## config.mk

```make
export PLATFORM = ihp-sg13g2
export DESIGN_NAME = pea_fire_ctrl
export DESIGN_NICKNAME = d
export VERILOG_FILES = /design/src/rtl/pea_fire_ctrl.sv
export SDC_FILE = /design/constraint.sdc
export NUM_CORES = 1
export LEC_CHECK = 0
export ABC_AREA = 1
export BUFFER_PORTS_ARGS = -buffer_cell sg13g2_buf_2
export CORE_MARGIN = 20
export CORE_UTILIZATION = 46
export DETAILED_ROUTE_END_ITERATION = 7
export GPL_ROUTABILITY_DRIVEN = 0
export GPL_TIMING_DRIVEN = 0
export PLACE_DENSITY = 0.89
export SLEW_MARGIN = 20
export SYNTH_ARGS = -nofsm -noshare
export SYNTH_HDL_FRONTEND = slang
export SYNTH_SLANG_ARGS = --single-unit
```

## constraint.sdc

```tcl
create_clock -name clk -period 1.3 [get_ports clk]
set_input_delay 0.195 -clock clk [delete_from_list [all_inputs] [get_ports clk]]
set_output_delay 0.195 -clock clk [all_outputs]
set_load 0.005 [all_outputs]
```

## src/rtl/pea_fire_ctrl.sv

```systemverilog
// PEA actor firing controller: SETUP/INSTR two-phase fire sequencing.
// Optional stall counter enabled by defining PEA_STALL_CNT_EN.
module pea_fire_ctrl #(
  parameter int word_size   = 16,
  parameter int buffer_size = 1024,
  parameter int arg_width   = 5,
  localparam int AW = (buffer_size > 1) ? $clog2(buffer_size) : 1
) (
  input  logic                 clk,
  input  logic                 rst,
  input  logic [AW:0]          wr_addr_command,
  input  logic [AW:0]          rd_addr_command,
  input  logic [AW:0]          data_pop,
  input  logic [AW:0]          result_free_space,
  input  logic [AW:0]          status_free_space,
  input  logic [7:0]           mode,
  input  logic [arg_width-1:0] arg2,
  input  logic                 done,
  output logic                 enable,
  output logic                 phase,
  output logic                 illegal_mode
`ifdef PEA_STALL_CNT_EN
  ,
  output logic [31:0]          stall_count
`endif
);

  localparam int PW = AW + 1;
  localparam int MW = (PW > arg_width + 1) ? PW : arg_width + 1;
  localparam int CW = MW + 1 + 0 * word_size;

  typedef enum logic [1:0] {
    S_SETUP,
    S_SETUP_FIRE,
    S_INSTR,
    S_INSTR_FIRE
  } state_t;

  state_t               r_state;
  state_t               w_next;
  logic                 r_run;
  logic                 r_enable;
  logic                 r_illegal;
  logic [7:0]           r_mode;
  logic [arg_width-1:0] r_arg2;

  logic                 w_en_nxt;
  logic                 w_ill_nxt;
  logic                 w_latch;
  logic [AW:0]          w_occ;
  logic                 w_has_cmd;
  logic                 w_mode_ok;
  logic                 w_cond;
  logic [CW-1:0]        w_dp;
  logic [CW-1:0]        w_rf;
  logic [CW-1:0]        w_sf;
  logic [CW-1:0]        w_arg;
  logic [CW-1:0]        w_arg1;
  logic [CW-1:0]        w_one;

  assign w_occ     = wr_addr_command - rd_addr_command;
  assign w_has_cmd = |w_occ;
  assign w_mode_ok = (r_mode <= 8'd3);

  assign w_dp   = {{(CW-PW){1'b0}}, data_pop};
  assign w_rf   = {{(CW-PW){1'b0}}, result_free_space};
  assign w_sf   = {{(CW-PW){1'b0}}, status_free_space};
  assign w_arg  = {{(CW-arg_width){1'b0}}, r_arg2};
  assign w_one  = {{(CW-1){1'b0}}, 1'b1};
  assign w_arg1 = w_arg + w_one;

  // Readiness test for the latched instruction
  always_comb begin
    w_cond = 1'b0;
    case (r_mode)
      8'd0: w_cond = (w_dp >= w_arg1) && (w_rf >= w_one)
                  && (w_sf >= w_one);
      8'd1: w_cond = (w_dp >= w_one) && (w_rf >= w_arg)
                  && (w_sf >= w_arg);
      8'd2: w_cond = (w_dp >= w_arg) && (w_rf >= w_arg)
                  && (w_sf >= w_arg);
      8'd3: w_cond = 1'b1;
      default: w_cond = 1'b0;
    endcase
  end

  // Next state, latch strobe and registered-output targets
  always_comb begin
    w_next    = r_state;
    w_ill_nxt = 1'b0;
    w_latch   = 1'b0;
    if (r_run) begin
      unique case (r_state)
        S_SETUP: begin
          if (w_has_cmd) w_next = S_SETUP_FIRE;
        end
        S_SETUP_FIRE: begin
          if (done) begin
            w_latch = 1'b1;
            w_next  = S_INSTR;
          end
        end
        S_INSTR: begin
          if (!w_mode_ok) begin
            w_ill_nxt = 1'b1;
            w_next    = S_SETUP;
          end else if (w_cond) begin
            w_next = S_INSTR_FIRE;
          end
        end
        S_INSTR_FIRE: begin
          if (done) w_next = S_SETUP;
        end
      endcase
    end
    w_en_nxt = (w_next == S_SETUP_FIRE) ||
               (w_next == S_INSTR_FIRE);
  end

  // State, outputs and instruction latch
  always_ff @(posedge clk or negedge rst) begin
    if (!rst) begin
      r_state   <= S_SETUP;
      r_run     <= 1'b0;
      r_enable  <= 1'b0;
      r_illegal <= 1'b0;
      r_mode    <= '0;
      r_arg2    <= '0;
    end else begin
      r_state   <= w_next;
      r_run     <= 1'b1;
      r_enable  <= w_en_nxt;
      r_illegal <= w_ill_nxt;
      if (w_latch) begin
        r_mode <= mode;
        r_arg2 <= arg2;
      end
    end
  end

  assign enable       = r_enable;
  assign illegal_mode = r_illegal;
  assign phase        = (r_state == S_INSTR) ||
                        (r_state == S_INSTR_FIRE);

`ifdef PEA_STALL_CNT_EN
  logic        w_stall;
  logic [31:0] r_stall;

  // A wait state with nothing to do counts as a stall
  always_comb begin
    w_stall = 1'b0;
    if (r_run) begin
      w_stall = ((r_state == S_SETUP) && !w_has_cmd) ||
                ((r_state == S_INSTR) && w_mode_ok && !w_cond);
    end
  end

  // Saturating stall counter, cleared only by reset
  always_ff @(posedge clk or negedge rst) begin
    if (!rst) begin
      r_stall <= '0;
    end else if (w_stall && (r_stall != 32'hFFFF_FFFF)) begin
      r_stall <= r_stall + 32'd1;
    end
  end

  assign stall_count = r_stall;
`endif

endmodule
```

## ihp-sg13g2_excerpts/config.mk

```make
# Excerpt of ihp-sg13g2/config.mk
# The design's config.mk overrides what is set with ?=.
export DONT_USE_CELLS += \
sg13g2_lgcp_1 \
sg13g2_sighold \
sg13g2_slgcp_1 \
sg13g2_dfrbp_2
export IO_PLACER_V ?= Metal2
export IO_PLACER_H ?= Metal3
export MIN_ROUTING_LAYER    ?= Metal2
export MAX_ROUTING_LAYER    ?= Metal5
```

## ihp-sg13g2_excerpts/tech.lef

```lef
# Excerpt of ihp-sg13g2/lef/sg13g2_tech.lef
LAYER Metal2
  TYPE ROUTING ;
  DIRECTION VERTICAL ;
  PITCH 0.48 ;
  WIDTH 0.20 ;
END Metal2
LAYER Metal3
  TYPE ROUTING ;
  DIRECTION HORIZONTAL ;
  PITCH 0.42 ;
  WIDTH 0.20 ;
END Metal3
LAYER Metal4
  TYPE ROUTING ;
  DIRECTION VERTICAL ;
  PITCH 0.48 ;
  WIDTH 0.20 ;
END Metal4
LAYER Metal5
  TYPE ROUTING ;
  DIRECTION HORIZONTAL ;
  PITCH 0.42 ;
  WIDTH 0.20 ;
END Metal5
# Excerpt of ihp-sg13g2/lef/sg13g2_stdcell.lef
SITE CoreSite
  CLASS CORE ;
  SIZE 0.48 BY 3.78 ;
END CoreSite
```

## ihp-sg13g2_excerpts/setRC.tcl

```tcl
# Excerpt of ihp-sg13g2/setRC.tcl
# Resistance in kohm and capacitance in pF, per um of wire. Final timing uses extracted values instead.
set_layer_rc -layer Metal2 -resistance 2.53519E-03 -capacitance 1.69121E-04
set_layer_rc -layer Metal3 -resistance 1.54329E-03 -capacitance 1.82832E-04
set_layer_rc -layer Metal4 -resistance 6.31424E-04 -capacitance 1.66454E-04
set_layer_rc -layer Metal5 -resistance 6.84051E-04 -capacitance 8.57431E-05
set_wire_rc -signal -resistance 2.07259E-03 -capacitance 1.73072E-04
set_wire_rc -clock -resistance 2.48603E-03 -capacitance 1.44812E-04
```

## ihp-sg13g2_excerpts/cells.lib

```liberty
/* Excerpt of the cell library that the flow read, with its values unchanged. It holds, for a
   selection of cell families, the type with the most instances after synthesis of run 1. It also
   covers part of the worst setup path after synthesis of run 1. Delay tables are given for some
   arcs of that path. Further tables are examples, with their first few index points only.
   Everything else is left out. */
/* ihp-sg13g2/lib/sg13g2_stdcell_typ_1p20V_25C.lib */
library (sg13g2_stdcell_typ_1p20V_25C) {
  delay_model : table_lookup;
  capacitive_load_unit (1,pf);
  leakage_power_unit : "1pW";
  time_unit : "1ns";
  voltage_unit : "1V";
  input_threshold_pct_fall : 50;
  input_threshold_pct_rise : 50;
  nom_temperature : 25;
  nom_voltage : 1.2;
  output_threshold_pct_fall : 50;
  output_threshold_pct_rise : 50;
  slew_lower_threshold_pct_fall : 20;
  slew_lower_threshold_pct_rise : 20;
  slew_upper_threshold_pct_fall : 80;
  slew_upper_threshold_pct_rise : 80;
  operating_conditions (sg13g2_stdcell_typ_1p20V_25C) {
    process : 1;
    temperature : 25;
    voltage : 1.2;
  }
  power_lut_template (POWER_7x7ds1) {
    variable_1 : input_transition_time;
    variable_2 : total_output_net_capacitance;
  }
  lu_table_template (TIMING_DELAY_7x7ds1) {
    variable_1 : input_net_transition;
    variable_2 : total_output_net_capacitance;
  }
  cell (sg13g2_inv_1) {
    area : 5.4432;
    cell_leakage_power : 63.0032;
    pin (Y) {
      direction : "output";
      function : "!(A)";
      max_capacitance : 0.3;
    }
    pin (A) {
      direction : "input";
      capacitance : 0.00286745;
      rise_capacitance : 0.0029192;
      fall_capacitance : 0.00281571;
    }
  }
  cell (sg13g2_nand2_1) {
    area : 7.2576;
    cell_leakage_power : 81.2456;
    pin (Y) {
      direction : "output";
      function : "!(A*B)";
      max_capacitance : 0.3;
      timing () {
        related_pin : "A";
        timing_sense : negative_unate;
        timing_type : combinational;
        cell_fall (TIMING_DELAY_7x7ds1) {
          index_1 ("0.0186, 0.0966, 0.174, 0.3294, 0.6408, 1.263, 2.5074");
          index_2 ("0.001, 0.0234, 0.039, 0.0648, 0.108, 0.18, 0.3");
          values ( \
            "0.0301493, 0.124142, 0.187883, 0.29313, 0.469409, 0.762919, 1.25192", \
            "0.0529312, 0.165599, 0.230177, 0.335584, 0.511926, 0.805905, 1.2946", \
            "0.0657727, 0.201198, 0.27019, 0.377409, 0.55381, 0.84744, 1.33675", \
            "0.083334, 0.257155, 0.338092, 0.455491, 0.636576, 0.930417, 1.41947", \
            "0.108238, 0.339725, 0.442995, 0.58445, 0.789091, 1.09727, 1.58804", \
            "0.142924, 0.458353, 0.594399, 0.778627, 1.03151, 1.38982, 1.91688", \
            "0.191579, 0.617376, 0.80621, 1.05328, 1.38733, 1.84044, 2.47157" \
          );
        }
      }
      internal_power () {
        related_pin : "B";
        rise_power (POWER_7x7ds1) {
          index_1 ("0.0186, 0.0966, 0.174");
          index_2 ("0.001, 0.0234, 0.039");
          values ( \
            "0.00191815, 0.00206323, 0.00203896", \
            "0.00176814, 0.00192937, 0.00193448", \
            "0.00188254, 0.00186873, 0.00190522" \
          );
        }
      }
    }
    pin (A) {
      direction : "input";
      capacitance : 0.00288593;
      rise_capacitance : 0.00292764;
      fall_capacitance : 0.00284422;
    }
    pin (B) {
      direction : "input";
      capacitance : 0.00297812;
      rise_capacitance : 0.00309603;
      fall_capacitance : 0.0028602;
    }
  }
  cell (sg13g2_nor2_1) {
    area : 7.2576;
    cell_leakage_power : 82.9235;
    pin (Y) {
      direction : "output";
      function : "!(A+B)";
      max_capacitance : 0.3;
      internal_power () {
        related_pin : "B";
        rise_power (POWER_7x7ds1) {
          index_1 ("0.0186, 0.0966");
          index_2 ("0.001, 0.0234");
          values ( \
            "0.00214703, 0.00254861", \
            "0.00206685, 0.00230515" \
          );
        }
      }
    }
    pin (A) {
      direction : "input";
      capacitance : 0.00304068;
      rise_capacitance : 0.00301218;
      fall_capacitance : 0.00306918;
    }
    pin (B) {
      direction : "input";
      capacitance : 0.00291906;
      rise_capacitance : 0.00299277;
      fall_capacitance : 0.00284534;
    }
  }
  cell (sg13g2_nor4_1) {
    area : 10.8864;
    pin (Y) {
      direction : "output";
      function : "!(A+B+C+D)";
      max_capacitance : 0.3;
      timing () {
        related_pin : "A";
        timing_sense : negative_unate;
        timing_type : combinational;
        cell_rise (TIMING_DELAY_7x7ds1) {
          index_1 ("0.0186, 0.0966, 0.174, 0.3294, 0.6408, 1.263, 2.5074");
          index_2 ("0.001, 0.0234, 0.039, 0.0648, 0.108, 0.18, 0.3");
          values ( \
            "0.11587, 0.382602, 0.56597, 0.868755, 1.37557, 2.22015, 3.62772", \
            "0.141161, 0.408673, 0.592505, 0.895954, 1.40331, 2.24826, 3.6561", \
            "0.158012, 0.427982, 0.612178, 0.915749, 1.42368, 2.26837, 3.67606", \
            "0.18102, 0.462158, 0.646941, 0.950795, 1.46273, 2.30383, 3.71338", \
            "0.208862, 0.519243, 0.710474, 1.01744, 1.52613, 2.37165, 3.78028", \
            "0.236476, 0.607658, 0.814623, 1.13724, 1.65633, 2.50466, 3.91235", \
            "0.267911, 0.735866, 0.97832, 1.33281, 1.88841, 2.76148, 4.1777" \
          );
        }
      }
    }
    pin (A) {
      direction : "input";
      capacitance : 0.00298675;
      rise_capacitance : 0.0029524;
      fall_capacitance : 0.00302109;
    }
    pin (B) {
      direction : "input";
      capacitance : 0.003003;
      rise_capacitance : 0.00299387;
      fall_capacitance : 0.00301212;
    }
    pin (C) {
      direction : "input";
      capacitance : 0.00297233;
      rise_capacitance : 0.00298617;
      fall_capacitance : 0.00295848;
    }
    pin (D) {
      direction : "input";
      capacitance : 0.00283259;
      rise_capacitance : 0.00292446;
      fall_capacitance : 0.00274073;
    }
  }
}
```

## Yosys cells after proc, flatten, opt, wreduce, memory -nomap -nowiden

Cells that the tools add are included.

| cells by class | value |
|---|---|
| $add $sub $neg | 2 |
| $lt $le $gt $ge | 8 |
| equality and inequality tests | 8 |
| multiplexer cells | 14 |
| reductions and logical operators | 11 |

Operator list:

| cell | number |
|---|---|
| $ge 11x1->1 const B | 3 |
| $ge 11x5->1 | 3 |
| $eq 8x2->1 const B | 2 |
| $mux 2 | 6 |
| $ge 11x6->1 | 1 |
| $reduce_or 11->1 | 1 |
| $sub 11x11->11 | 1 |
| $eq 8x1->1 const B | 1 |
| $le 8x2->1 const B | 1 |
| $logic_not 8->1 | 1 |
| $pmux 2 s4 | 1 |
| $add 5x1->6 const B | 1 |
| $eq 2x2->1 const B | 3 |
| $logic_and 1x1->1 | 6 |
| $mux 1 | 6 |
| $eq 2x1->1 const B | 2 |
| $pmux 1 s4 | 1 |
| $logic_not 2->1 | 1 |
| $logic_or 1x1->1 | 2 |

| word-level totals | value |
|---|---|
| bits in registers | 18 |
| bits of input ports | 71 |
| output and inout port bits | 3 |

## Longest topological paths before layout

Gate-level depths: netlist of run 1.

| depth | value |
|---|---|
| depth in word-level cells | 11 |
| depth in mapped cells | 13 |
| mapped depth without buffers | 13 |

## Worst setup path before layout of run 1

OpenSTA, ideal clock, no wires.

| timing path | value |
|---|---|
| kind | in2reg |
| start point | input port wr_addr_command[6] |
| end point | register r_state[0] |
| setup time | 0.122 ns |
| data arrival time | 0.800 ns |
| slack | 0.379 ns |
| cell stages on the path | 10 |
| path buffers | 0 |
| cells stage by stage | inv_1 nor2_1 nor4_1 nand3_1 nor2_1 nand2_1 nor2_1 nor2_1 nor2_1 a21oi_2 |

| between the ends | value |
|---|---|
| longest elaborated chain between the ends | 5 |

RTL lines:

| item | line | text |
|---|---|---|
| start: declaration | 11 | `input logic [AW:0] wr_addr_command,` |
| $sub 11x11->11 | 61 | `assign w_occ = wr_addr_command - rd_addr_command;` |
| $reduce_or 11->1 | 62 | `assign w_has_cmd = \|w_occ;` |
| $mux 2 | 95 | `if (w_has_cmd) w_next = S_SETUP_FIRE;` |
| $pmux 2 s4 | 93 | `unique case (r_state)` |
| $mux 2 | 92 | `if (r_run) begin` |
| end signal: assignment | 130 | `r_state <= w_next;` |
| end: declaration | 39 | `state_t r_state;` |

No other way between the ends.
A chain may end at the register's enable or synchronous reset.

## Worst setup path in the final report of run 1

| timing path | value |
|---|---|
| start point | register r_mode[2] |
| end point | register r_state[0] |

| between the ends | value |
|---|---|
| longest elaborated chain between the ends | 6 |
| elaborated cells between the ends (all ways) | 10 |

RTL lines:

| item | line | text |
|---|---|---|
| start: declaration | 44 | `logic [7:0] r_mode;` |
| start signal: assignment | 135 | `r_mode <= mode;` |
| $eq 8x2->1, or another cell as far along | 75 | `case (r_mode)` |
| $pmux 1 s4 | 75 |  |
| $mux 2 | 107 | `end else if (w_cond) begin` |
| $mux 2 * | 104 | `if (!w_mode_ok) begin` |
| $pmux 2 s4 * | 93 |  |
| $mux 2 * | 92 |  |

Mark *: on every way between the ends. The rest lies on a longest branch, timed or not.

## The excerpt's cells in the synthesized netlist of run 1

Cells by type:

| cell | number | total area (sq um) |
|---|---|---|
| nand2_1 | 34 | 246.8 |
| nor2_1 | 33 | 239.5 |
| inv_1 | 27 | 147.0 |
| nor4_1 | 3 | 32.7 |
| types not in the excerpt (24) | 105 | 1765.0 |
| total | 202 | 2430.9 |

## Worst setup path after synthesis of run 1, arc by arc

OpenSTA, ideal clock, no wires.

| start of the path | value |
|---|---|
| kind | in2reg |
| arrival at the input port | 0.1950 ns |

Arcs:

| cell | arc | edge in and out | input transition (ns) | output load (pF) | arc delay (ns) |
|---|---|---|---|---|---|
| inv_1 | A to Y | fall to rise | 0.0000 | 0.0030 | 0.0212 |
| nor2_1 | B to Y | rise to fall | 0.0166 | 0.0058 | 0.0324 |
| nor4_1 | A to Y | fall to rise | 0.0252 | 0.0029 | 0.1408 |
| nand3_1 | A to Y | rise to fall | 0.1129 | 0.0028 | 0.0853 |
| nor2_1 | B to Y | fall to rise | 0.0647 | 0.0029 | 0.0610 |
| nand2_1 | A to Y | rise to fall | 0.0520 | 0.0028 | 0.0483 |
| nor2_1 | B to Y | fall to rise | 0.0363 | 0.0030 | 0.0527 |
| nor2_1 | B to Y | rise to fall | 0.0471 | 0.0028 | 0.0347 |
| nor2_1 | B to Y | fall to rise | 0.0222 | 0.0062 | 0.0672 |
| a21oi_2 | A2 to Y | rise to fall | 0.0722 | 0.0014 | 0.0609 |

| end of the path | value |
|---|---|
| data arrival time | 0.7996 ns |
| data required time | 1.1784 ns |
| slack | 0.3788 ns |

==> results of run 1 <==
[layout make-up]
class	count	area, um^2
clock buffers	5	72.6
multi-input cells	149	1380
inverters	33	198
plain buffers	2	14.5
clock inverters	3	16.3
fillers	271	1720
flip-flops and latches	17	833
repair buffers	77	691
tie cells	1	7.26
[power breakdown]
group / internal [mW] / switching (mW)
registers: 0.990 / 0.115
logic: 0.295 / 0.331
clock network: 0.148 / 0.123
total: 1.43 / 0.570
[kinds of logic after synthesis]
group,Yosys count,synth area share
compound gates,34,0.142
simple gates,108,0.374
buf+inv,35,0.0873
mux,6,0.0448
flops,17,0.343
other cells,1,0.00299
xor+xnor,1,0.00597
[flip-flops by register name, summed over array words and instances (netlist names)]
| name | flops |
|---|---|
| r_arg2 | 5 |
| r_mode | 8 |
| r_state | 2 |
| illegal_mode | 1 |
| r_run | 1 |
[stage by stage]
step / worst slack, ns / util / hold WS [ns] / instance area, um^2
floorplan: 0.379 / - / 0.271 / 2430
detailed placement: 0.218 / 0.633 / 0.301 / 3120
finish: 0.213 / 0.651 / 0.189 / 3210
global route: 0.119 / 0.651 / 0.182 / 3210
CTS: 0.208 / 0.651 / 0.184 / 3210
global placement: 0.230 / 0.627 / 0.282 / 3090
[worst min-delay path by stage]
| stage | end |
|---|---|
| CTS | r_arg2[4]$_DFFE_PN0P_ |
| global route | r_mode[6]$_DFFE_PN0P_ |
| finish | r_mode[6]$_DFFE_PN0P_ |
| floorplan | r_mode[6]$_DFFE_PN0P_ |
| detailed placement | r_mode[6]$_DFFE_PN0P_ |
| global placement | r_mode[6]$_DFFE_PN0P_ |
[per-layer routing]
layer	wire length [um]	share of wire
Metal5	0	0
Metal4	118	0.020
Metal2	3300	0.56
Metal3	2420	0.41
[critical path, cell delays in order (launching register included)]
cell and delay, ns:
dfrbpq_1 0.19, nor2_2 0.07, nand4_1 0.23, nor3_2 0.12
nand2_2 0.07, a21oi_2 0.07, nand2_2 0.06, nand2_2 0.04
nand2_2 0.05, a21oi_2 0.06
[cells in the mapped netlist (4+ instances only)]
library cell,number,area (um^2)
nand3_1,5,45.4
a21oi_1,13,118
nand2_1,34,247
inv_1,27,147
nand2b_1,8,72.6
nor3_1,6,54.4
mux2_1,6,109
inv_2,4,29.0
a22oi_1,10,108
dfrbpq_1,17,833
nor2_1,33,240
nand2_2,5,54.4
o21ai_1,7,63.5
[layout by cell type (no fill, tap or decap), types with 4 or more instances in the layout]
cell and count:
buf_2 73, nor3_1 6, mux2_1 6, inv_2 4
buf_4 5, o21ai_1 7, nand2_1 34, nand3_1 5
nor2_1 33, a21oi_1 13, nand2_2 5, nand2b_1 8
a22oi_1 10, buf_1 6, inv_1 30, dfrbpq_1 17
==> results.md, run 1 <==
- Worst skew pair latency: 0.18 ns
- Final Routed Wirelength: 5840 um
- Finish-stage setup viols: 0
- CTS clk-pin slew, worst paths: 0.04 ns
- CTS buffer count: 5
- Setup repair after global routing missed its margin: no
- RR Endpoint: r_state[0]$_DFF_PN0_
- Fin. max-slew vios: 0
- GRT Metal2 Usage: 0.172
- Library cells used by synthesis: 28
- YS warnings: 1
- Die X: 113 um
- Max H-tree Level: 2
- Worst slew margin: 0.906
- Hold buffers post-CTS: 0
- Initial Util: 0.493
- Worst R2R Setup Slack: 0.21 ns
- Mapped cell area: 2430 um^2
- Gr ovfl total: 0
- GRT Metal4 Usage: 0
- Die H: 113 um
- # rows: 18
- Initial antenna violation count: 0
- Worst R2R Start: r_mode[2]$_DFFE_PN0P_
- Top FF cell, synth: dfrbpq_1
- Final min period: 1.09 ns
- Iter 0 DRT Violations: 73
- Postcts setup bufs: 0
- Min-Delay Path Class: in2async
- Crit path launch type: flop
- Root Buffer: buf_4
- Setup TNS Final: 0 ns
- Full die area: 12700 um^2
- 1st-pass router iterations: 4
- Crit path DAT: 1.15 ns
- Top Usage Layer GRT: Metal2
- Gate Count Post-Synth: 202
- Tapcell count: 0
- GR Layer Usage Metal3: 0.100
- Pwr Density: 624 nW/um^2
- Clock buffer depth: 2
- Synthesized flop and latch total: 17
- Max Clk Rate: 920 MHz
- Via count: 1477
- N_diodes: 0
- Worst Setup SP: r_mode[2]$_DFFE_PN0P_
- Worst-case clock skew: 0.00226 ns
- Status: complete, no violations
- Area growth from synthesis to layout: 32.1%
- Worst path required time: 1.37 ns
- Worst slew pin tran: 0.236 ns
- Dpl hpwl: 5230 um
- CP Capture Point: r_state[0]$_DFF_PN0_
- PostCTS Resize Cnt: 0
- Max-fanout violation count: 0
- Layout Cells excl Fill: 287
- Ports: 74
- Number of global-route vias before repair: 1598
- Fin crit share: 0.836
- Layout cell share with drive strength beyond 1: 0.338
- Placed cell count: 279
- Fin. Hold Viols: 0
- Syn nets: 273
- Antenna viol nets, final: 0
- CTS tree: done
- Max Cap Viol: 0
- Seq/Total Area, Yosys: 0.343
- CP Class: reg2reg
- GRT Total Usage: 0.0656
- Nets: 357
- DR WL/cell: 20.4 um
- DRC violations left: 0
- First-pass GRT wire length: 9280 um
- Port buffer count: 73
- Core area: 4930 um^2
- Worst vdd ir: 0.0166 V
- CP Max Fanout: 3
- Leakage power: 126 nW
- Vias per cell: 5.15
- Critical path capture point type: flop
- Clock sink count: 17
- Pin count of the biggest net entering global routing: 9
- R2r worst-path depth: 9
- Final Power: 2.00 mW
- Avg Cell Area, Syn: 12.0 um^2
No activity file was read; power rests on OpenSTA's default activity.
==> inputs of run 2 (changes only) <==
--- a/config.mk
+++ b/config.mk
@@ -5,10 +5,10 @@
 export SDC_FILE = /design/constraint.sdc
 export NUM_CORES = 1
 export LEC_CHECK = 0
-export ABC_AREA = 1
+export ABC_AREA = 0
 export BUFFER_PORTS_ARGS = -buffer_cell sg13g2_buf_2
 export CORE_MARGIN = 20
-export CORE_UTILIZATION = 46
+export CORE_UTILIZATION = 43
 export DETAILED_ROUTE_END_ITERATION = 7
 export GPL_ROUTABILITY_DRIVEN = 0
 export GPL_TIMING_DRIVEN = 0
==> constraint.sdc (replaced) <==
create_clock -name clk -period 0.9 [get_ports clk]
set_input_delay 0.135 -clock clk [delete_from_list [all_inputs] [get_ports clk]]
set_output_delay 0.135 -clock clk [all_outputs]
set_load 0.005 [all_outputs]
==> run 2 against run 1 <==
Against the previous run:
- the run now ends with setup timing unresolved
- cell area increased by 4.6%
- sequential share of layout area is 0.77 points lower
- first-iteration DRC count up 67%
==> results.md, run 2 <==
- Root Buffer: buf_4 (unchanged)
- Synthesized flop and latch total: 17 (unchanged)
- CP Max Fanout: 3 (unchanged)
- Crit path launch type: flop (unchanged)
- Fin. Hold Viols: 0 (unchanged)
- Worst path required time: 0.96 ns (was 1.37 ns)
- Synth area leader: dfrbpq_1 (unchanged)
- Finish-stage setup viols: 7 (was 0)
- Top FF cell, synth: dfrbpq_1 (unchanged)
- Failing checks: setup timing
- Dpl hpwl: 5360 um (was 5230 um)
- Clock buffer depth: 2 (unchanged)
- Hold WS: 0.111 ns (was 0.189 ns)
- CTS buffer count: 5 (unchanged)
- 1st-pass router iterations: 4 (unchanged)
- DRC violations left: 0 (unchanged)
- Fillcell total: 253 (was 271)
- Worst-case clock skew: 0.00441 ns (was 0.00226 ns)
- Sw Share: 0.289 (was 0.284)
- Status: finished, violations left (was complete, no violations)
- Crit path DAT: 1.10 ns (was 1.15 ns)
- Full die area: 12900 um^2 (was 12700 um^2)
- Final Power: 3.26 mW (was 2.00 mW)
- Gate Count Post-Synth: 159 (was 202)
- Worst R2R Setup Slack: -0.13 ns (was 0.21 ns)
- Port buffer count: 73 (unchanged)
- Max Cap Viol: 0 (unchanged)
- Final min period: 1.03 ns (was 1.09 ns)
- Ports: 74 (unchanged)
- # rows: 18 (unchanged)
- Worst R2R Start: r_mode[4]$_DFFE_PN0P_ (was r_mode[2]$_DFFE_PN0P_)
- DR WL/cell: 25.7 um (was 20.4 um)
- Area growth from synthesis to layout: 44.6% (was 32.1%)
- Layout cell share with drive strength beyond 1: 0.405 (was 0.338)
- Max reg flops: 8 (unchanged)
- Number of global-route vias before repair: 1536 (was 1598)
- Gr ovfl total: 0 (unchanged)
- Die X: 114 um (was 113 um)
- Antenna viol nets, final: 0 (unchanged)
- N_diodes: 0 (unchanged)
- YS warnings: 1 (unchanged)
- RR Endpoint: r_state[0]$_DFF_PN0_ (unchanged)
- CTS clk-pin slew, worst paths: 0.04 ns (about the same)
- Clock sink count: 17 (unchanged)
- Max-fanout violation count: 0 (unchanged)
- Iter 0 DRT Violations: 122 (was 73)
- Biggest regs: r_mode (8), r_arg2 (5), r_state (2) (unchanged)
- Fin. max-slew vios: 0 (unchanged)
- Max Clk Rate: 966 MHz (was 920 MHz)
- Initial antenna violation count: 0 (unchanged)
- Mapped cell area: 2320 um^2 (was 2430 um^2)
- Top cell type's share of synthesized area: 0.358 (was 0.343)
- Worst skew pair latency: 0.18 ns (about the same)
- Combinational share of power: 0.342 (was 0.313)
- Hold buffers post-CTS: 0 (unchanged)
- Min-Delay Path Class: in2reg (was in2async)
- Seq/Total Area, Yosys: 0.358 (was 0.343)
- Pwr Density: 971 nW/um^2 (was 624 nW/um^2)
- CP Class: reg2reg (unchanged)
- Hold path start: arg2[1]
- GRT Total Usage: 0.0727 (was 0.0656)
- Top post-synthesis cells by area: dfrbpq_1 (36%), mux2_1 (7.8%), xnor2_1 (6.9%) (was dfrbpq_1 (34%), nand2_1 (10%), nor2_1 (9.9%))
- Placed cell count: 235 (was 279)
- Setup TNS Final: -0.241 ns (was 0 ns)
- Sequential share of power: 0.537 (was 0.552)
- Post-Place Worst Slack: -0.406 ns (was 0.218 ns)
- Worst slew margin: 0.905 (was 0.906)
- Vias per cell: 5.79 (was 5.15)
- Setup repair after global routing missed its margin: yes (was no)
- Switching power: 0.943 mW (was 0.570 mW)
- Initial Util: 0.468 (was 0.493)
- Hold worst-path end: r_arg2[1]$_DFFE_PN0P_
- Layout Cells excl Fill: 259 (was 287)
- CTS tree: done (unchanged)
- Worst hold stages: 3
- Nets: 329 (was 357)
- Die H: 114 um (was 113 um)
- Top post-synthesis cells by count: dfrbpq_1 (17), o21ai_1 (17), nor2b_1 (13), nand2b_1 (12) (was nand2_1 (34), nor2_1 (33), inv_1 (27), dfrbpq_1 (17), a21oi_1 (13))
- Pin count of the biggest net entering global routing: 9 (unchanged)
- Via count: 1499 (was 1477)
- Max H-tree Level: 2 (unchanged)
- Avg Cell Area, Syn: 14.6 um^2 (was 12.0 um^2)
- Core area: 4960 um^2 (was 4930 um^2)
- Final Routed Wirelength: 6660 um (was 5840 um)
- Worst vdd ir: 0.00548 V (was 0.0166 V)
- R2r worst-path depth: 6 (was 9)
- Clock power share: 0.121 (was 0.136)
- Library cells used by synthesis: 26 (was 28)
- Tapcell count: 0 (unchanged)
- Worst slew pin tran: 0.239 ns (was 0.236 ns)
- Largest Register: r_mode (unchanged)
- Leakage power: 123 nW (was 126 nW)
- Syn nets: 230 (was 273)
- P_int: 2.32 mW (was 1.43 mW)
- Setup ws final: -0.135 ns (was 0.213 ns)
- Fin crit share: 1.15 (was 0.836)
- Critical path capture point type: flop (unchanged)
- Most frequent cells in the layout: buf_2 (74), o21ai_1 (17), buf_1 (14) (was buf_2 (73), nand2_1 (34), nor2_1 (33))
- Commonest non-fill, non-tap cell in the layout: buf_2 (unchanged)
- First-pass GRT wire length: 10200 um (was 9280 um)
[run 2: changes by cell type in the layout (fill, tap and decap cells not counted), moves of 10 or more]
| cell | delta |
|---|---|
| nor2b_1 | +11 |
| nor2_1 | -27 |
| o21ai_1 | +10 |
| inv_1 | -19 |
| nand2_1 | -30 |
| xnor2_1 | +11 |
[run 2: layout make-up]
cell class              count  area [um^2]  share of cell area
repair buffers             93          904               0.269
flip-flops and latches     17          846               0.252
multi-input cells         129         1450               0.431
inverters                  11         65.3              0.0194
clock inverters             3         16.3             0.00486
tie cells                   1         7.26             0.00216
clock buffers               5         72.6              0.0216
[run 2: worst max-delay path, stage by stage (launching register included)]
cell	delay [ns]
dfrbpq_2	0.19
nor4_2	0.17
nand2_2	0.11
nor4_2	0.18
o21ai_1	0.07
a221oi_1	0.09
nand3b_1	0.10
[run 2: metal layers]
metal   up-vias  track usage  wire length, um
Metal5        -            0               10
Metal2      637        0.210             3920
Metal4        2      0.00304              299
Metal1      791            -                -
Metal3       69       0.0935             2430
[run 2: power groups by stage]
stage / combinational [mW] / clock, mW / sequential (mW)
2_1_floorplan: 0.617 / 0 / 1.66
3_3_place_gp: 0.864 / 0 / 1.72
3_5_place_dp: 0.916 / 0 / 1.74
4_1_cts: 1.06 / 0.399 / 1.73
5_1_grt: 1.22 / 0.437 / 1.78
6_report: 1.12 / 0.395 / 1.75
[run 2: cell families (layout without fill, tap and decap cells)]
family          Yosys count  in the layout  synth area share
simple gates             75             75             0.320
other cells               1              1           0.00312
buf+inv                  12            112            0.0297
xor+xnor                 11             11            0.0687
flops                    17             17             0.358
compound gates           33             33             0.142
mux                      10             10            0.0781
[run 2: how the worst max path moves through the flow]
stage | startpoint | endpoint | slack, ns | cells past startpoint
after global placement | data_pop[5] | r_state[0]$_DFF_PN0_ | -0.23 | 7
after floorplan | r_run$_DFF_PN0_ | r_arg2[0]$_DFFE_PN0P_ | -0.03 | 4
final | r_mode[4]$_DFFE_PN0P_ | r_state[0]$_DFF_PN0_ | -0.13 | 6
after CTS | r_mode[4]$_DFFE_PN0P_ | r_state[0]$_DFF_PN0_ | -0.13 | 6
after global routing | r_mode[4]$_DFFE_PN0P_ | r_state[0]$_DFF_PN0_ | -0.22 | 6
after detailed placement | done | r_arg2[0]$_DFFE_PN0P_ | -0.41 | 6
[run 2: what timing repair did]
action,in CTS,in global routing
endpoints found under the setup margin,14,15
setup buffers,14,3
pin swaps,5,5
resized for setup,11,11
[run 2: stage by stage]
step / utilization / cell area [um^2]
4_1_cts: 0.663 / 3290
2_1_floorplan: - / 2360
6_report: 0.677 / 3360
3_5_place_dp: 0.613 / 3040
5_1_grt: 0.677 / 3360
3_3_place_gp: 0.608 / 3020
==> inputs of run 3 (changes only) <==
==> constraint.sdc (replaced) <==
create_clock -name clk -period 0.9 [get_ports clk]
set_input_delay 0 -clock clk [delete_from_list [all_inputs] [get_ports clk]]
set_output_delay 0 -clock clk [all_outputs]
set_load 0.005 [all_outputs]
==> run 3 against run 2 <==
Against the previous run:
- via count increased by 0.33%
- highest routed layer is now Metal4
- sequential share of layout area decreased by 0.71 points
- worst setup slack got worse by 0.0083 ns
- largest power group unchanged
- the run still ends with setup timing unresolved
==> results.md, run 3 (synthesis gave the netlist of run 2 again) <==
- Dpl cell area: 3040 um^2 (unchanged)
- GRT Total Usage: 0.0666 (was 0.0727)
- Clock buffer depth: 2 (unchanged)
- Number of global-route vias before repair: 1469 (was 1536)
- DR WL/cell: 24.6 um (was 25.7 um)
- Critical path capture point type: flop (unchanged)
- P_int: 2.32 mW (about the same)
- 1st-pass router iterations: 4 (unchanged)
- Full die area: 12900 um^2 (unchanged)
- CP Max Fanout: 2 (was 3)
- Iter 0 DRT Violations: 112 (was 122)
- Worst path depth: 6 (unchanged)
- # rows: 18 (unchanged)
- Worst-case clock skew: 0.00405 ns (was 0.00441 ns)
- Final instance area: 3450 um^2 (was 3360 um^2)
- Worst R2R Setup Slack: -0.14 ns (was -0.13 ns)
- Ports: 74 (unchanged)
- Worst skew pair latency: 0.18 ns (about the same)
- Sequential share of power: 0.534 (was 0.537)
- Clock sink count: 17 (unchanged)
- Tapcell count: 0 (unchanged)
- Max Clk Rate: 959 MHz (was 966 MHz)
- Combinational share of power: 0.342 (about the same)
- Layout cell share with drive strength beyond 1: 0.389 (was 0.405)
- Most frequent CP cell: nor4_2 (unchanged)
- Setup ws final: -0.143 ns (was -0.135 ns)
- R2r worst-path depth: 6 (unchanged)
- N_diodes: 0 (unchanged)
- Failing checks: setup timing (unchanged)
- Via count: 1504 (was 1499)
- Initial antenna violation count: 0 (unchanged)
- Pin count of the biggest net entering global routing: 9 (unchanged)
- Pwr Density: 941 nW/um^2 (was 971 nW/um^2)
- CTS clk-pin slew, worst paths: 0.04 ns (about the same)
- Fin crit share: 1.16 (was 1.15)
- Leakage power: 122 nW (was 123 nW)
- CTS buffer count: 5 (unchanged)
- CP Class: reg2reg (unchanged)
- Max H-tree Level: 2 (unchanged)
- Die X: 114 um (unchanged)
- Crit path DAT: 1.11 ns (was 1.10 ns)
- Port buffer count: 73 (unchanged)
- Fillcell total: 242 (was 253)
- CP top delay family: simple AND/OR/NAND/NOR gates (unchanged)
- Worst slew margin: 0.912 (was 0.905)
- Nets: 335 (was 329)
- Hold WS: 0.00609 ns (was 0.111 ns)
- Metal2 wire length: 3590 um (was 3920 um)
- Core area: 4960 um^2 (unchanged)
- Vias per cell: 5.68 (was 5.79)
- CTS tree: done (unchanged)
- Crit-path cells: nor4_2 > nand2_2 > nor4_2 > o21ai_1 > a221oi_1 > nand3b_1 (unchanged)
- Max Cap Viol: 0 (unchanged)
- Switching power: 0.928 mW (was 0.943 mW)
- DRC violations left: 0 (unchanged)
- Initial Util: 0.468 (unchanged)
- Commonest non-fill, non-tap cell in the layout: buf_2 (unchanged)
- Slowest-stage cell, CP: nor4_2 (was dfrbpq_2)
- Die H: 114 um (unchanged)
- Status: finished, violations left (unchanged)
- Worst path required time: 0.97 ns (was 0.96 ns)
- Clock power share: 0.123 (was 0.121)
- Max-fanout violation count: 0 (unchanged)
- Antenna viol nets, final: 0 (unchanged)
- Fin. max-slew vios: 0 (unchanged)
- Max reg flops: 8 (unchanged)
- Worst hold stages: 2 (was 3)
- WL Metal4: 228 um (was 299 um)
- Metal3 WL post-DR: 2710 um (was 2430 um)
- Largest Register: r_mode (unchanged)
- CP Buf/Inv Count: 0 (unchanged)
- Setup repair after global routing missed its margin: yes (unchanged)
- Most frequent cells in the layout: buf_2 (77), o21ai_1 (17), nor2b_1 (13) (was buf_2 (74), o21ai_1 (17), buf_1 (14))
- Worst slew pin tran: 0.221 ns (was 0.239 ns)
- Root Buffer: buf_4 (unchanged)
- Area growth from synthesis to layout: 48.5% (was 44.6%)
- Dpl hpwl: 5080 um (was 5360 um)
- Finish-stage setup viols: 8 (was 7)
- Min-Delay Path Class: in2reg (unchanged)
- Fin. Hold Viols: 0 (unchanged)
- Sw Share: 0.286 (was 0.289)
- Final Routed Wirelength: 6520 um (was 6660 um)
- First-pass GRT wire length: 9500 um (was 10200 um)
- Biggest regs: r_mode (8), r_arg2 (5), r_state (2) (unchanged)
- Gr ovfl total: 0 (unchanged)
- Crit path launch type: flop (unchanged)
- Slowest stage delay, CP: 0.20 ns (was 0.19 ns)
- Final min period: 1.04 ns (was 1.03 ns)
- Worst vdd ir: 0.00809 V (was 0.00548 V)
run 3: worst reg2reg max path: stages, from the launching register on:
cell	delay, ns
dfrbpq_2	0.19
nor4_2	0.20
nand2_2	0.10
nor4_2	0.16
o21ai_1	0.07
a221oi_1	0.11
nand3b_1	0.11
run 3: area by class of cell:
class	count	area (um^2)	share of cell area
buffer	1	23.6	0.00683
clock buffer	5	72.6	0.0210
clock inverter	3	16.3	0.00473
inverter	11	63.5	0.0184
multi-input combinational	129	1450	0.419
sequential	17	844	0.244
tie	1	7.26	0.00210
timing repair buffer	98	978	0.283
run 3: worst paths after layout:
| check | from | endpoint |
|---|---|---|
| worst max-delay path | r_mode[4]$_DFFE_PN0P_ | r_state[0]$_DFF_PN0_ |
| worst min-delay path | mode[7] | r_mode[7]$_DFFE_PN0P_ |
| worst min register to register | r_mode[5]$_DFFE_PN0P_ | r_mode[5]$_DFFE_PN0P_ |
| max in group asynchronous | rst | illegal_mode$_DFF_PN0_ |
| min in group asynchronous | rst | r_arg2[4]$_DFFE_PN0P_ |
| worst max register to register | r_mode[4]$_DFFE_PN0P_ | r_state[0]$_DFF_PN0_ |
run 3: timing repair:
action / 4_1_cts / 5_1_grt
setup endpoints to repair: 15 / 14
hold buffers: 3 / 5
resized for setup: 11 / 6
pin swaps: 6 / 3
setup buffers: 13 / 1
hold endpoints to repair: 3 / 4
run 3: power by group through the flow:
stage	logic [mW]	clock network, mW	registers [mW]
2_1_floorplan	0.617	0	1.66
3_3_place_gp	0.863	0	1.73
3_5_place_dp	0.903	0	1.73
4_1_cts	1.04	0.401	1.73
5_1_grt	1.22	0.434	1.77
6_report	1.11	0.401	1.74
run 3: routing by layer:
metal,track usage,share of wire
Metal4,0,0.035
Metal5,0,0
Metal2,0.179,0.55
Metal3,0.0981,0.42
run 3: through the flow:
stage	setup WS (ns)	cells	total power, mW	utilization	setup TNS (ns)
6_report	-0.143	265	3.25	0.695	-0.307
5_1_grt	-0.223	265	3.43	0.695	-0.889
4_1_cts	-0.123	259	3.17	0.667	-0.175
3_5_place_dp	-0.368	235	2.64	0.613	-2.76
3_3_place_gp	-0.162	232	2.59	0.608	-1.23
2_1_floorplan	-0.0322	159	2.28	-	-0.149
